$ cat config.mk
export PLATFORM = ihp-sg13g2
export DESIGN_NAME = fetch_unit
export DESIGN_NICKNAME = d
export VERILOG_FILES = /design/src/rtl/fetch_unit.sv
export SDC_FILE = /design/constraint.sdc
export NUM_CORES = 1
export LEC_CHECK = 0
export BUFFER_PORTS_ARGS = -buffer_cell sg13g2_buf_2
export CORE_MARGIN = 22
export CORE_UTILIZATION = 45
export CTS_CLUSTER_SIZE = 8
export DETAILED_ROUTE_END_ITERATION = 16
export GPL_ROUTABILITY_DRIVEN = 0
export PLACE_DENSITY = 0.7
export SYNTH_ARGS = -nofsm -noshare
export SYNTH_HDL_FRONTEND = slang
export SYNTH_SLANG_ARGS = --single-unit
$ cat constraint.sdc
create_clock -name clk -period 1.45 [get_ports clk]
set_input_delay 0.145 -clock clk [delete_from_list [all_inputs] [get_ports clk]]
set_output_delay 0.145 -clock clk [all_outputs]
set_load 0.01 [all_outputs]
$ cat src/rtl/fetch_unit.sv
// Instruction-fetch stage: owns the PC, issues single-outstanding requests to
// instruction memory and fills the IF/ID register that feeds decode.
module fetch_unit #(
  parameter int          ADDR_W   = 10,
  parameter int          INSTR_W  = 16,
  parameter int unsigned RESET_PC = 0
) (
  input  logic               clk,
  input  logic               rst_n,
  output logic               imem_req,
  output logic [ADDR_W-1:0]  imem_addr,
  input  logic               imem_valid,
  input  logic [INSTR_W-1:0] imem_rdata,
  input  logic               stall_i,
  input  logic               flush_i,
  input  logic [ADDR_W-1:0]  flush_pc_i,
  output logic               if_id_valid,
  output logic [INSTR_W-1:0] if_id_instr,
  output logic [5:0]         if_id_opcode,
  output logic [ADDR_W-1:0]  if_id_pc,
  output logic [ADDR_W-1:0]  pc_o,
  output logic [1:0]         dbg_state_o
);

  localparam logic [5:0]         NOP      = 6'b000101;
  localparam logic [INSTR_W-1:0] NOP_WORD = {NOP, {(INSTR_W-6){1'b0}}};
  localparam logic [ADDR_W-1:0]  RST_PC   = ADDR_W'(RESET_PC);

  // Memory handshake: imem_req is a one-cycle pulse carrying imem_addr; the
  // matching imem_valid strobe arrives one or more cycles later, and only one
  // request is ever outstanding. Decode back-pressures with stall_i.
  typedef enum logic [1:0] {S_FETCH, S_WAIT, S_HOLD, S_DRAIN} state_t;

  state_t              state_q, state_d;
  logic [ADDR_W-1:0]   pc_q, pc_d;
  logic [INSTR_W-1:0]  buf_instr_q, buf_instr_d;
  logic [ADDR_W-1:0]   buf_pc_q, buf_pc_d;
  logic                if_valid_q, if_valid_d;
  logic [INSTR_W-1:0]  if_instr_q, if_instr_d;
  logic [ADDR_W-1:0]   if_pc_q, if_pc_d;
  logic                req_c;
  logic                load_c;
  logic [INSTR_W-1:0]  load_instr_c;
  logic [ADDR_W-1:0]   load_pc_c;

  always_comb begin
    state_d      = state_q;
    pc_d         = pc_q;
    buf_instr_d  = buf_instr_q;
    buf_pc_d     = buf_pc_q;
    req_c        = 1'b0;
    load_c       = 1'b0;
    load_instr_c = imem_rdata;
    load_pc_c    = pc_q;

    case (state_q)
      S_FETCH: begin
        req_c   = 1'b1;
        state_d = flush_i ? S_DRAIN : S_WAIT;
      end
      S_WAIT: begin
        if (flush_i) begin
          state_d = imem_valid ? S_FETCH : S_DRAIN;
        end else if (imem_valid) begin
          if (!stall_i) begin
            load_c  = 1'b1;
            pc_d    = pc_q + ADDR_W'(1);
            state_d = S_FETCH;
          end else begin
            buf_instr_d = imem_rdata;
            buf_pc_d    = pc_q;
            state_d     = S_HOLD;
          end
        end
      end
      S_HOLD: begin
        if (flush_i) begin
          state_d = S_FETCH;
        end else if (!stall_i) begin
          load_c       = 1'b1;
          load_instr_c = buf_instr_q;
          load_pc_c    = buf_pc_q;
          pc_d         = pc_q + ADDR_W'(1);
          state_d      = S_FETCH;
        end
      end
      // The response being drained also satisfies a flush that lands on it.
      S_DRAIN: begin
        if (imem_valid) state_d = S_FETCH;
      end
      default: state_d = S_FETCH;
    endcase

    if (flush_i) pc_d = flush_pc_i;
  end

  always_comb begin
    if_valid_d = if_valid_q;
    if_instr_d = if_instr_q;
    if_pc_d    = if_pc_q;
    if (flush_i) begin
      if_valid_d = 1'b0;
    end else if (load_c) begin
      if_valid_d = 1'b1;
      if_instr_d = load_instr_c;
      if_pc_d    = load_pc_c;
    end else if (!stall_i) begin
      if_valid_d = 1'b0;
    end
  end

  always_ff @(posedge clk or negedge rst_n) begin
    if (!rst_n) begin
      state_q     <= S_FETCH;
      pc_q        <= RST_PC;
      buf_instr_q <= '0;
      buf_pc_q    <= '0;
      if_valid_q  <= 1'b0;
      if_instr_q  <= NOP_WORD;
      if_pc_q     <= '0;
    end else begin
      state_q     <= state_d;
      pc_q        <= pc_d;
      buf_instr_q <= buf_instr_d;
      buf_pc_q    <= buf_pc_d;
      if_valid_q  <= if_valid_d;
      if_instr_q  <= if_instr_d;
      if_pc_q     <= if_pc_d;
    end
  end

  // Reset parks the FSM in FETCH, so the request is gated until reset lifts.
  assign imem_req     = req_c & rst_n;
  assign imem_addr    = pc_q;
  assign if_id_valid  = if_valid_q;
  assign if_id_instr  = if_instr_q;
  assign if_id_opcode = if_valid_q ? if_instr_q[INSTR_W-1 -: 6] : NOP;
  assign if_id_pc     = if_pc_q;
  assign pc_o         = pc_q;
  assign dbg_state_o  = state_q;

endmodule
$ cat ihp-sg13g2_excerpts/config.mk
# From ihp-sg13g2/config.mk (excerpt)
# A value set with ?= is a default, which the design's own settings replace.
export DONT_USE_CELLS += \
sg13g2_lgcp_1 \
sg13g2_sighold \
sg13g2_slgcp_1 \
sg13g2_dfrbp_2
export MIN_ROUTING_LAYER    ?= Metal2
export MAX_ROUTING_LAYER    ?= Metal5
$ cat ihp-sg13g2_excerpts/tech.lef
# From ihp-sg13g2/lef/sg13g2_tech.lef (excerpt)
LAYER Metal2
  TYPE ROUTING ;
  DIRECTION VERTICAL ;
  PITCH 0.48 ;
  WIDTH 0.20 ;
END Metal2
LAYER Metal3
  TYPE ROUTING ;
  DIRECTION HORIZONTAL ;
  PITCH 0.42 ;
  WIDTH 0.20 ;
END Metal3
LAYER Metal4
  TYPE ROUTING ;
  DIRECTION VERTICAL ;
  PITCH 0.48 ;
  WIDTH 0.20 ;
END Metal4
LAYER Metal5
  TYPE ROUTING ;
  DIRECTION HORIZONTAL ;
  PITCH 0.42 ;
  WIDTH 0.20 ;
END Metal5
# From ihp-sg13g2/lef/sg13g2_stdcell.lef (excerpt)
SITE CoreSite
  CLASS CORE ;
  SIZE 0.48 BY 3.78 ;
END CoreSite
$ cat ihp-sg13g2_excerpts/setRC.tcl
# From ihp-sg13g2/setRC.tcl (excerpt)
# Resistance in kohm and capacitance in pF, per um of wire. Final timing uses extracted values instead.
set_layer_rc -layer Metal2 -resistance 2.53519E-03 -capacitance 1.69121E-04
set_layer_rc -layer Metal3 -resistance 1.54329E-03 -capacitance 1.82832E-04
set_layer_rc -layer Metal4 -resistance 6.31424E-04 -capacitance 1.66454E-04
set_layer_rc -layer Metal5 -resistance 6.84051E-04 -capacitance 8.57431E-05
set_wire_rc -signal -resistance 2.07259E-03 -capacitance 1.73072E-04
set_wire_rc -clock -resistance 2.48603E-03 -capacitance 1.44812E-04
$ cat ihp-sg13g2_excerpts/cells.lib
/* An excerpt, not the whole library; the values are those that the flow read. It holds, for a
   selection of cell families, the type with the most instances after synthesis of run 1. It also
   covers part of the worst setup path after layout of run 1. Some of that path's arcs have their
   delay table, with only the index points near the path's slews and loads. Where several tables fit
   an arc's edges, the slowest sets its delay; tables that set no delay on this path are left out.
   Other cells, attributes and tables are omitted. */
/* ihp-sg13g2/lib/sg13g2_stdcell_typ_1p20V_25C.lib */
library (sg13g2_stdcell_typ_1p20V_25C) {
  delay_model : table_lookup;
  capacitive_load_unit (1,pf);
  leakage_power_unit : "1pW";
  time_unit : "1ns";
  voltage_unit : "1V";
  nom_temperature : 25;
  nom_voltage : 1.2;
  operating_conditions (sg13g2_stdcell_typ_1p20V_25C) {
    process : 1;
    temperature : 25;
    voltage : 1.2;
  }
  lu_table_template (TIMING_DELAY_7x7ds1) {
    variable_1 : input_net_transition;
    variable_2 : total_output_net_capacitance;
  }
  cell (sg13g2_a21o_1) {
    area : 12.7008;
    pin (X) {
      direction : "output";
      function : "((A1*A2)+B1)";
      timing () {
        related_pin : "A1";
        timing_sense : positive_unate;
        timing_type : combinational;
        when : "!B1";
        cell_fall (TIMING_DELAY_7x7ds1) {
          index_1 ("0.0186, 0.0966, 0.174");
          index_2 ("0.001, 0.0234");
          values ( \
            "0.0920313, 0.15567", \
            "0.121914, 0.18623", \
            "0.142003, 0.208081" \
          );
        }
      }
    }
    pin (A1) {
      direction : "input";
      capacitance : 0.00271758;
    }
    pin (A2) {
      direction : "input";
      capacitance : 0.00280734;
    }
    pin (B1) {
      direction : "input";
      capacitance : 0.00263163;
    }
  }
  cell (sg13g2_buf_1) {
    area : 7.2576;
    cell_leakage_power : 110.317;
    pin (X) {
      direction : "output";
      function : "A";
      timing () {
        related_pin : "A";
        timing_sense : positive_unate;
        timing_type : combinational;
        cell_fall (TIMING_DELAY_7x7ds1) {
          index_1 ("0.0186, 0.0966, 0.174");
          index_2 ("0.0234, 0.039, 0.0648");
          values ( \
            "0.107891, 0.142774, 0.200168", \
            "0.142136, 0.177085, 0.234525", \
            "0.163464, 0.198522, 0.256115" \
          );
        }
      }
    }
    pin (A) {
      direction : "input";
      capacitance : 0.00226339;
    }
  }
  cell (sg13g2_dfrbpq_1) {
    area : 48.9888;
    cell_leakage_power : 510.516;
    pin (Q) {
      direction : "output";
      function : "IQ";
      timing () {
        related_pin : "CLK";
        timing_sense : non_unate;
        timing_type : rising_edge;
        cell_fall (TIMING_DELAY_7x7ds1) {
          index_1 ("0.0186, 0.0966, 0.174");
          index_2 ("0.001, 0.0234, 0.039");
          values ( \
            "0.154285, 0.209118, 0.243731", \
            "0.191894, 0.246853, 0.281603", \
            "0.217177, 0.272107, 0.306819" \
          );
        }
      }
    }
    pin (CLK) {
      direction : "input";
      capacitance : 0.00276968;
    }
    pin (D) {
      direction : "input";
      capacitance : 0.00141962;
    }
    pin (RESET_B) {
      direction : "input";
      capacitance : 0.00508666;
    }
    ff (IQ,IQN) {
      clear : "RESET_B'";
      clocked_on : "CLK";
      next_state : "D";
    }
  }
  cell (sg13g2_mux2_1) {
    area : 18.144;
    cell_leakage_power : 246.339;
    pin (X) {
      direction : "output";
      function : "(!S*A0)+(S*A1)";
    }
    pin (A0) {
      direction : "input";
      capacitance : 0.00278055;
    }
    pin (A1) {
      direction : "input";
      capacitance : 0.00288461;
    }
    pin (S) {
      direction : "input";
      capacitance : 0.00505031;
    }
  }
  cell (sg13g2_nand2_1) {
    area : 7.2576;
    cell_leakage_power : 81.2456;
    pin (Y) {
      direction : "output";
      function : "!(A*B)";
    }
    pin (A) {
      direction : "input";
      capacitance : 0.00288593;
    }
    pin (B) {
      direction : "input";
      capacitance : 0.00297812;
    }
  }
  cell (sg13g2_nand2b_1) {
    area : 9.072;
    pin (Y) {
      direction : "output";
      function : "!(!A_N*B)";
      timing () {
        related_pin : "A_N";
        timing_sense : positive_unate;
        timing_type : combinational;
        cell_fall (TIMING_DELAY_7x7ds1) {
          index_1 ("0.0186, 0.0966");
          index_2 ("0.001, 0.0234, 0.039");
          values ( \
            "0.0626503, 0.158686, 0.222765", \
            "0.0948581, 0.191487, 0.25572" \
          );
        }
      }
    }
    pin (A_N) {
      direction : "input";
      capacitance : 0.00224218;
    }
    pin (B) {
      direction : "input";
      capacitance : 0.00302537;
    }
  }
  cell (sg13g2_nand3_1) {
    area : 9.072;
    pin (Y) {
      direction : "output";
      function : "!(A*B*C)";
      timing () {
        related_pin : "C";
        timing_sense : negative_unate;
        timing_type : combinational;
        cell_rise (TIMING_DELAY_7x7ds1) {
          index_1 ("0.0186, 0.0966");
          index_2 ("0.001, 0.0234, 0.039");
          values ( \
            "0.0313866, 0.0958941, 0.139441", \
            "0.0617536, 0.139592, 0.184045" \
          );
        }
      }
    }
    pin (A) {
      direction : "input";
      capacitance : 0.00287977;
    }
    pin (B) {
      direction : "input";
      capacitance : 0.00300949;
    }
    pin (C) {
      direction : "input";
      capacitance : 0.00297917;
    }
  }
  cell (sg13g2_or4_1) {
    area : 14.5152;
    pin (X) {
      direction : "output";
      function : "(A+B+C+D)";
      timing () {
        related_pin : "C";
        timing_sense : positive_unate;
        timing_type : combinational;
        cell_fall (TIMING_DELAY_7x7ds1) {
          index_1 ("0.0966, 0.174");
          index_2 ("0.001, 0.0234");
          values ( \
            "0.191865, 0.279143", \
            "0.213231, 0.301363" \
          );
        }
      }
    }
    pin (A) {
      direction : "input";
      capacitance : 0.00258785;
    }
    pin (B) {
      direction : "input";
      capacitance : 0.00249715;
    }
    pin (C) {
      direction : "input";
      capacitance : 0.00246439;
    }
    pin (D) {
      direction : "input";
      capacitance : 0.00238229;
    }
  }
}
=== Cells and area after synthesis of run 1, for the excerpt's cell types ===
{| class="wikitable"
|+ Cells by type
! cell type !! count !! area (µm²)
|-
| mux2_1 || 76 || 1378.9
|-
| dfrbpq_1 || 65 || 3184.3
|-
| buf_1 || 16 || 116.1
|-
| nand2_1 || 16 || 116.1
|-
| nand3_1 || 11 || 99.8
|-
| or4_1 || 5 || 72.6
|-
| nand2b_1 || 5 || 45.4
|-
| a21o_1 || 3 || 38.1
|-
| types not in the excerpt (17) || 61 || 611.4
|-
| total || 258 || 5662.7
|}

=== Cell delays on the worst setup path of the routed design of run 1 ===
Loads are pin plus wire capacitance. Wire resistance can move a delay away from a plain table lookup.

* Path kind: register to register
* Clock arrival at the launching flip-flop: 0.3311 ns

{| class="wikitable"
|+ Arc by arc
! cell type !! timing arc !! edges !! wire delay to the input (ns) !! input slew (ns) !! output load (pF) !! cell delay (ns)
|-
| dfrbpq_1 || CLK -> Q || rise -> fall || 0.0000 || 0.0336 || 0.0239 || 0.2173
|-
| nand2b_1 || A_N -> Y || fall -> fall || 0.0001 || 0.0790 || 0.0232 || 0.1833
|-
| a21o_1 || A1 -> X || fall -> fall || 0.0002 || 0.1460 || 0.0099 || 0.1608
|-
| buf_1 || A -> X || fall -> fall || 0.0001 || 0.0471 || 0.0391 || 0.1553
|-
| buf_1 || A -> X || fall -> fall || 0.0000 || 0.1259 || 0.0346 || 0.1750
|-
| or4_1 || C -> X || fall -> fall || 0.0002 || 0.1129 || 0.0042 || 0.2088
|-
| nand3_1 || C -> Y || fall -> rise || 0.0000 || 0.0454 || 0.0053 || 0.0550
|}

* Arrival: 1.4873 ns
* Data required time: 1.6641 ns
* Slack: 0.1768 ns

==> results of run 1 <==
## cell type report
class	count	area, sq um	share of cell area
Clock inverter	15	81.6	0.0110
Multi-Input combinational cell	166	2240	0.301
Sequential cell	65	3180	0.429
Timing Repair Buffer	148	1520	0.205
Clock buffer	17	392	0.0528
Inverter	2	10.9	0.00147
## stage by stage
stage / power [mW] / cells / setup slack (ns) / cell area (sq um) / utilization
final: 6.66 / 413 / 0.177 / 7420 / 0.606
after global routing: 6.98 / 413 / 0.0926 / 7420 / 0.606
after CTS: 6.69 / 398 / 0.184 / 7180 / 0.586
after detailed placement: 5.26 / 356 / 0.211 / 6540 / 0.534
after global placement: 5.23 / 356 / 0.259 / 6540 / 0.534
after floorplan: 4.60 / 258 / 0.269 / 5660 / -
## where the power goes
part	switching, mW	total, mW	internal, mW
registers	0.307	3.77	3.46
clock network	0.531	1.39	0.861
logic	0.599	1.50	0.900
## registers in the layout, summed over array words and instances, names as in the netlist
signal	flops
if_id_pc	10
if_id_instr	16
imem_addr	10
if_id_valid	1
dbg_state_o	2
buf_pc_q	10
buf_instr_q	16
## cells in the final DEF, fill, tap and decap left out, types with 7 or more instances in the layout
master and n:
dlygate4sd3_1 25, mux2_1 76, nand2_1 16, o21ai_1 13, nand3_1 11, buf_8 19, inv_1 17, buf_1 26
dfrbpq_1 65, buf_2 94, and2_1 7, nor2b_1 9
## worst max-delay path by stage
stage	endpoint	startpoint	slack [ns]
after floorplan	if_id_instr[14]	dbg_state_o[0]	0.27
after global placement	buf_instr_q[11]	dbg_state_o[1]	0.26
after detailed placement	imem_addr[7]	dbg_state_o[1]	0.21
after CTS	imem_addr[7]	dbg_state_o[1]	0.18
after global routing	imem_addr[6]	dbg_state_o[1]	0.09
final	imem_addr[7]	dbg_state_o[0]	0.18
## cells by family after synthesis
| logic type | after synthesis | share of synthesized area |
|---|---|---|
| compound gates | 22 | 0.0378 |
| flops | 65 | 0.562 |
| buf+inv | 27 | 0.0429 |
| simple gates | 66 | 0.108 |
| xor+xnor | 2 | 0.00513 |
| mux | 76 | 0.244 |
## metal layers
metal | part of all wire | vias up
Metal1 | - | 1248
Metal2 | 0.55 | 1062
Metal5 | 0 | -
Metal4 | 0.0078 | 0
Metal3 | 0.44 | 23
## critical path, stage by stage, from the launching register on
cell	delay, ns
dfrbpq_1	0.22
nand2b_1	0.18
a21o_1	0.16
buf_1	0.16
buf_1	0.18
or4_1	0.21
nand3_1	0.05
==> summary.md, run 1 <==
| Metric | Value |
|---|---|
| Clk buf depth | 2 |
| Reg2reg end | imem_addr[7] |
| Hold depth | 3 |
| Worst R2R Setup Slack | around 0.18 ns |
| Cell variety after synth | 25 |
| Crit path capture type | flip-flop |
| Nets@finish | approximately 430 |
| Setup-failing EPs final | 0 |
| Antenna Cells | 0 |
| Tap cells | 0 |
| Initial DRC Count | 98 |
| Ys Warns | 1 |
| Postcts setup bufs | 0 |
| Status | finished with violations |
| Placement Rows | 29 |
| Hold WS | ~0.023 ns |
| Number of synthesized register bits | between 60 and 70 |
| Dominant cells by area after synthesis | dfrbpq_1 56%, mux2_1 24%, o21ai_1 2.1% |
| CP required | between 1.5 and 2 ns |
| CTS Buf Count | 17 |
| RSZ-0062 raised after global routing | false |
| Max Freq | around 0.79 GHz |
| DR WL/cell | between 20 and 30 um |
| Post-synth top area share | 0.562 |
| WL Metal2 | 6390 um |
| Synth Cell Area | between 5000 and 6000 sq um |
| Vias in the first global route | 2,557 |
| Commonest cells in the synthesized netlist | 76 x mux2_1, 65 x dfrbpq_1, 16 x buf_1, 16 x nand2_1, 13 x o21ai_1 |
| Sequential element share of the synthesized area | 0.562 |
| Arr. time, crit path | between 1 and 1.5 ns |
| Clock skew | about 0.0054 ns |
| Global Route Metal2 Usage | 0.168 |
| Max-Cap Viols | 0 |
| Die extent in x | ~160 um |
| CP Launch Type | flip-flop |
| Final Cycle Share | 0.878 |
| Final Hold Violating Endpoints | 0 |
| DR pass1 iterations | 4 |
| IO buf count | 86 |
| TritonCTS clock tree | done |
| Global-route Metal4 utilization | 0 |
| Mean area per synthesized cell | 21.9 sq um |
| Die height | around 160 um |
| Clk root buf | buf_4 |
| GR peak layer | Metal2 |
| CP max FO | 8 |
| Peak supply drop | between 20 and 30 mV |
| # IOs | 87 |
| Vias | 2,333 |
| Hold_sp | flush_pc_i[8] |
| Initial core utilization | 0.462 |
| Most used DFF post-synth | dfrbpq_1 |
| H-tree lvl count | 4 |
| Largest net degree at the start of global routing | 17 |
| WL Metal4 | roughly 91 um |
| Mapped Nets | 289 |
| Post-CTS sizing | 0 |
| Final worst path period need | around 1.3 ns |
| Vias per cell | between 5 and 6 |
| Synth-to-layout area growth | 31.1% |
| # fillers | between 600 and 700 |
| Worst hold path class | in2reg |
| Global-route wire length before repair | around 18,000 um |
| Initial antenna violation count | 0 |
| Hold Path End | imem_addr[8] |
| Grt Metal3 use | 0.110 |
| Crit Path Category | reg2reg |
| R2R depth | 6 |
| Cells after synthesis | about 260 |
| CTS Hold Buffers Added | 10 |
| Clock Latency Late Sink | around 0.33 ns |
| Most frequent cell after synthesis | mux2_1 |
| Grt ovf | 0 |
| Die ar. | ~24,000 sq um |
| Metal3 WL | 5190 um |
| Fraction of layout instances using a drive strength above 1 | 0.278 |
| Core area | between 10,000 and 15,000 sq um |
| Final TNS setup | 0 ns |
| LEAKAGE | 356 nW |
| Total track usage | 0.0679 |
| Worst slew pin tran | 0.291 ns |
| Power per cell area | around 900 nW/um^2 |
| Post-DP HPWL | 8680 um |
| Total wire length | ~12,000 um |
| Reg2Reg Launch Point | dbg_state_o[0] |
| Failing checks | fanout limit |
| DR DRC count | 0 |
| Final ANT Viol Nets | 0 |
| Largest area contributor in the netlist | dfrbpq_1 |
| Clock slew at reported path FFs | around 0.040 ns |
| Slew Limit Headroom | 0.884 |
| Max-fanout violation count | 1 |
| Sink Count | 65 |
| Slew Limit Fails | 0 |
(Power assumes the default switching activity.)
==> run 2: changes to the inputs <==
CORE_MARGIN = 20   (was 22)
SLEW_MARGIN = 20   (was unset)
==> run 2 against run 1 <==
The flow still finishes with violations (fanout limit). Routed wire length is 5.6% lower. Global-route usage is 0.19 points lower. Final cell count is 3.1% lower. First-iteration DRC count is 9.2% higher. Sequential power hardly changed.
==> summary.md, run 2 (synthesis gave the netlist of run 1 again) <==
| Metric | Value |
|---|---|
| RSZ-0062 raised after global routing | false |
| Failing checks | fanout limit |
| Total track usage | 0.0660 (-0.00193) |
| Synth-to-layout area growth | 26.4% |
| Max Freq | 0.776 GHz (-1.2%) |
| Antenna Cells | 0 (unchanged) |
| Reg2reg end | if_id_instr[8] |
| Sequential standard cell area | 3180 sq um (unchanged) |
| Final TNS setup | 0 ns (unchanged) |
| Most frequent cells in the layout | 93 x buf_2, 76 x mux2_1, 65 x dfrbpq_1, 31 x buf_1 |
| CP max FO | 8 (unchanged) |
| Initial core utilization | 0.478 (+0.0165) |
| Power per cell area | 918 nW/um^2 (+2.4%) |
| DR pass1 iterations | 4 (unchanged) |
| Total power | 6.57 mW (-1.3%) |
| CP Cell Sequence | nand2b_1 -> a21o_1 -> nor2_2 -> buf_2 -> mux2_1 |
| Slew Limit Headroom | 0.884 (about the same) |
| Multi-input logic area | 2240 sq um (unchanged) |
| TritonCTS clock tree | done |
| Peak supply drop | 7.96 mV (-70%) |
| Final Hold Violating Endpoints | 0 (unchanged) |
| Core area | 11,800 sq um (-3.4%) |
| Die ar. | 23,200 sq um (-5.1%) |
| Crit path capture | if_id_instr[8] |
| WL Metal4 | 73 um (-20%) |
| # fillers | 612 (-3.8%) |
| Clock Latency Late Sink | 0.33 ns (about the same) |
| LEAKAGE | 343 nW (-3.9%) |
| Metal3 WL | 4830 um (-7.1%) |
| Initial DRC Count | 107 (+9.2%) |
| Worst slew pin tran | 0.291 ns (-0.0000105 ns) |
| Worst R2R Setup Slack | 0.16 ns (-0.02 ns) |
| DR DRC count | 0 (unchanged) |
| Tap cells | 0 (unchanged) |
| Fraction of layout instances using a drive strength above 1 | 0.280 (+0.00155) |
| Most common cell after layout, fill and taps aside | buf_2 |
| Die height | 152 um (-2.6%) |
| CP Launch Type | flip-flop |
| Die extent in x | 152 um (-2.6%) |
| Slew Limit Fails | 0 (unchanged) |
| Crit path max-delay cell type | dfrbpq_1 |
| Final Cycle Share | 0.889 (+0.0110) |
| Global-route wire length before repair | 16,900 um (-4.5%) |
| Grt ovf | 0 (unchanged) |
| Postcts setup bufs | 0 (unchanged) |
| Max-fanout violation count | 1 (unchanged) |
| Clk buf depth | 2 (unchanged) |
| Bufs and invs on worst path | 1 (-1) |
| Worst hold path class | in2reg |
| Setup-failing EPs final | 0 (unchanged) |
| Number of stages on the worst setup path | 5 (-1) |
| Initial antenna violation count | 0 (unchanged) |
| Max-Cap Viols | 0 (unchanged) |
| Clock slew at reported path FFs | 0.03 ns (about the same) |
| Sink Count | 65 (unchanged) |
| Arr. time, crit path | 1.50 ns (about the same) |
| Vias in the first global route | 2,440 (-4.6%) |
| CP required | 1.66 ns (about the same) |
| Clock skew | 0.00422 ns (-0.00114 ns) |
| Post-DP HPWL | 8430 um (-2.9%) |
| Largest net degree at the start of global routing | 17 (unchanged) |
| Slowest Stage Delay on Critical Path | 0.24 ns (+0.02 ns) |
| H-tree lvl count | 4 (unchanged) |
| # IOs | 87 (unchanged) |
| Vias | 2,194 (-6.0%) |
| IO buf count | 86 (unchanged) |
| Clk root buf | buf_4 |
| Final worst path period need | 1.29 ns (+0.0159 ns) |
| DR WL/cell | 27.6 um (-2.6%) |
| R2R depth | 5 (-1) |
| Nets@finish | 418 (-3.0%) |
| Crit Path Category | reg2reg |
| Vias per cell | 5.49 (-2.9%) |
| Reg2Reg Launch Point | dbg_state_o[1] |
| Placement Rows | 28 (-3.4%) |
| Final ANT Viol Nets | 0 (unchanged) |
| Worst Setup SP | dbg_state_o[1] |
| CTS Buf Count | 17 (unchanged) |
| WL Metal2 | 6120 um (-4.3%) |
| Status | finished with violations |
| Crit path capture type | flip-flop |
| CP top delay family | simple AND/OR/NAND/NOR gates |
| Total wire length | 11,000 um (-5.6%) |
| Max Used Layer | Metal4 |
-- run 2: metal layers --
layer	vias to the layer above	GRT usage
Metal1	1223	-
Metal2	960	0.165
Metal3	11	0.105
Metal4	0	0
Metal5	-	0
-- run 2: how the worst min path moves through the flow --
stage / start / to / slack, ns / cells past startpoint
2_1_floorplan: imem_valid / dbg_state_o[1] / 0.23 / 1
3_3_place_gp: imem_valid / dbg_state_o[1] / 0.31 / 2
3_5_place_dp: if_id_pc[2] / if_id_pc[2] / 0.31 / 1
4_1_cts: imem_rdata[6] / buf_instr_q[6] / 0.0005 / 2
5_1_grt: imem_rdata[0] / buf_instr_q[0] / 0.001 / 2
6_report: flush_pc_i[3] / imem_addr[3] / 0.008 / 3
-- run 2: through the flow --
| stage | utilization | setup WS (ns) | cells | area, sq um | hold WS (ns) |
|---|---|---|---|---|---|
| finish | 0.605 | 0.161 | 400 | 7160 | 0.00811 |
| global route | 0.605 | 0.0547 | 400 | 7160 | 0.00139 |
| CTS | 0.597 | 0.157 | 394 | 7060 | 0.000472 |
| detailed placement | 0.551 | 0.177 | 358 | 6520 | 0.309 |
| global placement | 0.551 | 0.235 | 358 | 6520 | 0.308 |
| floorplan | - | 0.269 | 258 | 5660 | 0.226 |
-- run 2: what timing repair did --
item | CTS | global route
hold buffers | 4 | 6
endpoints found under the hold margin | 4 | 6
resized for setup | 0 | 0
-- run 2: where the power goes --
group | switching [mW] | total, mW | internal (mW)
Combinational | 0.581 | 1.44 | 0.861
Sequential | 0.297 | 3.76 | 3.46
Clock | 0.512 | 1.37 | 0.861
Total | 1.39 | 6.57 | 5.18
-- run 2: final cells by class --
| cell class | count | area share |
|---|---|---|
| clock buffer | 17 | 0.0547 |
| clock inverter | 15 | 0.0114 |
| inverter | 2 | 0.00152 |
| multi-input combinational | 166 | 0.312 |
| sequential | 65 | 0.445 |
| timing repair buffer | 135 | 0.175 |
-- run 2: tightest hold or removal path: cells and delay by family --
kind	cells	cell delay (ns)
buffers and inverters	1	0.06
AND/OR/NAND/NOR	2	0.09
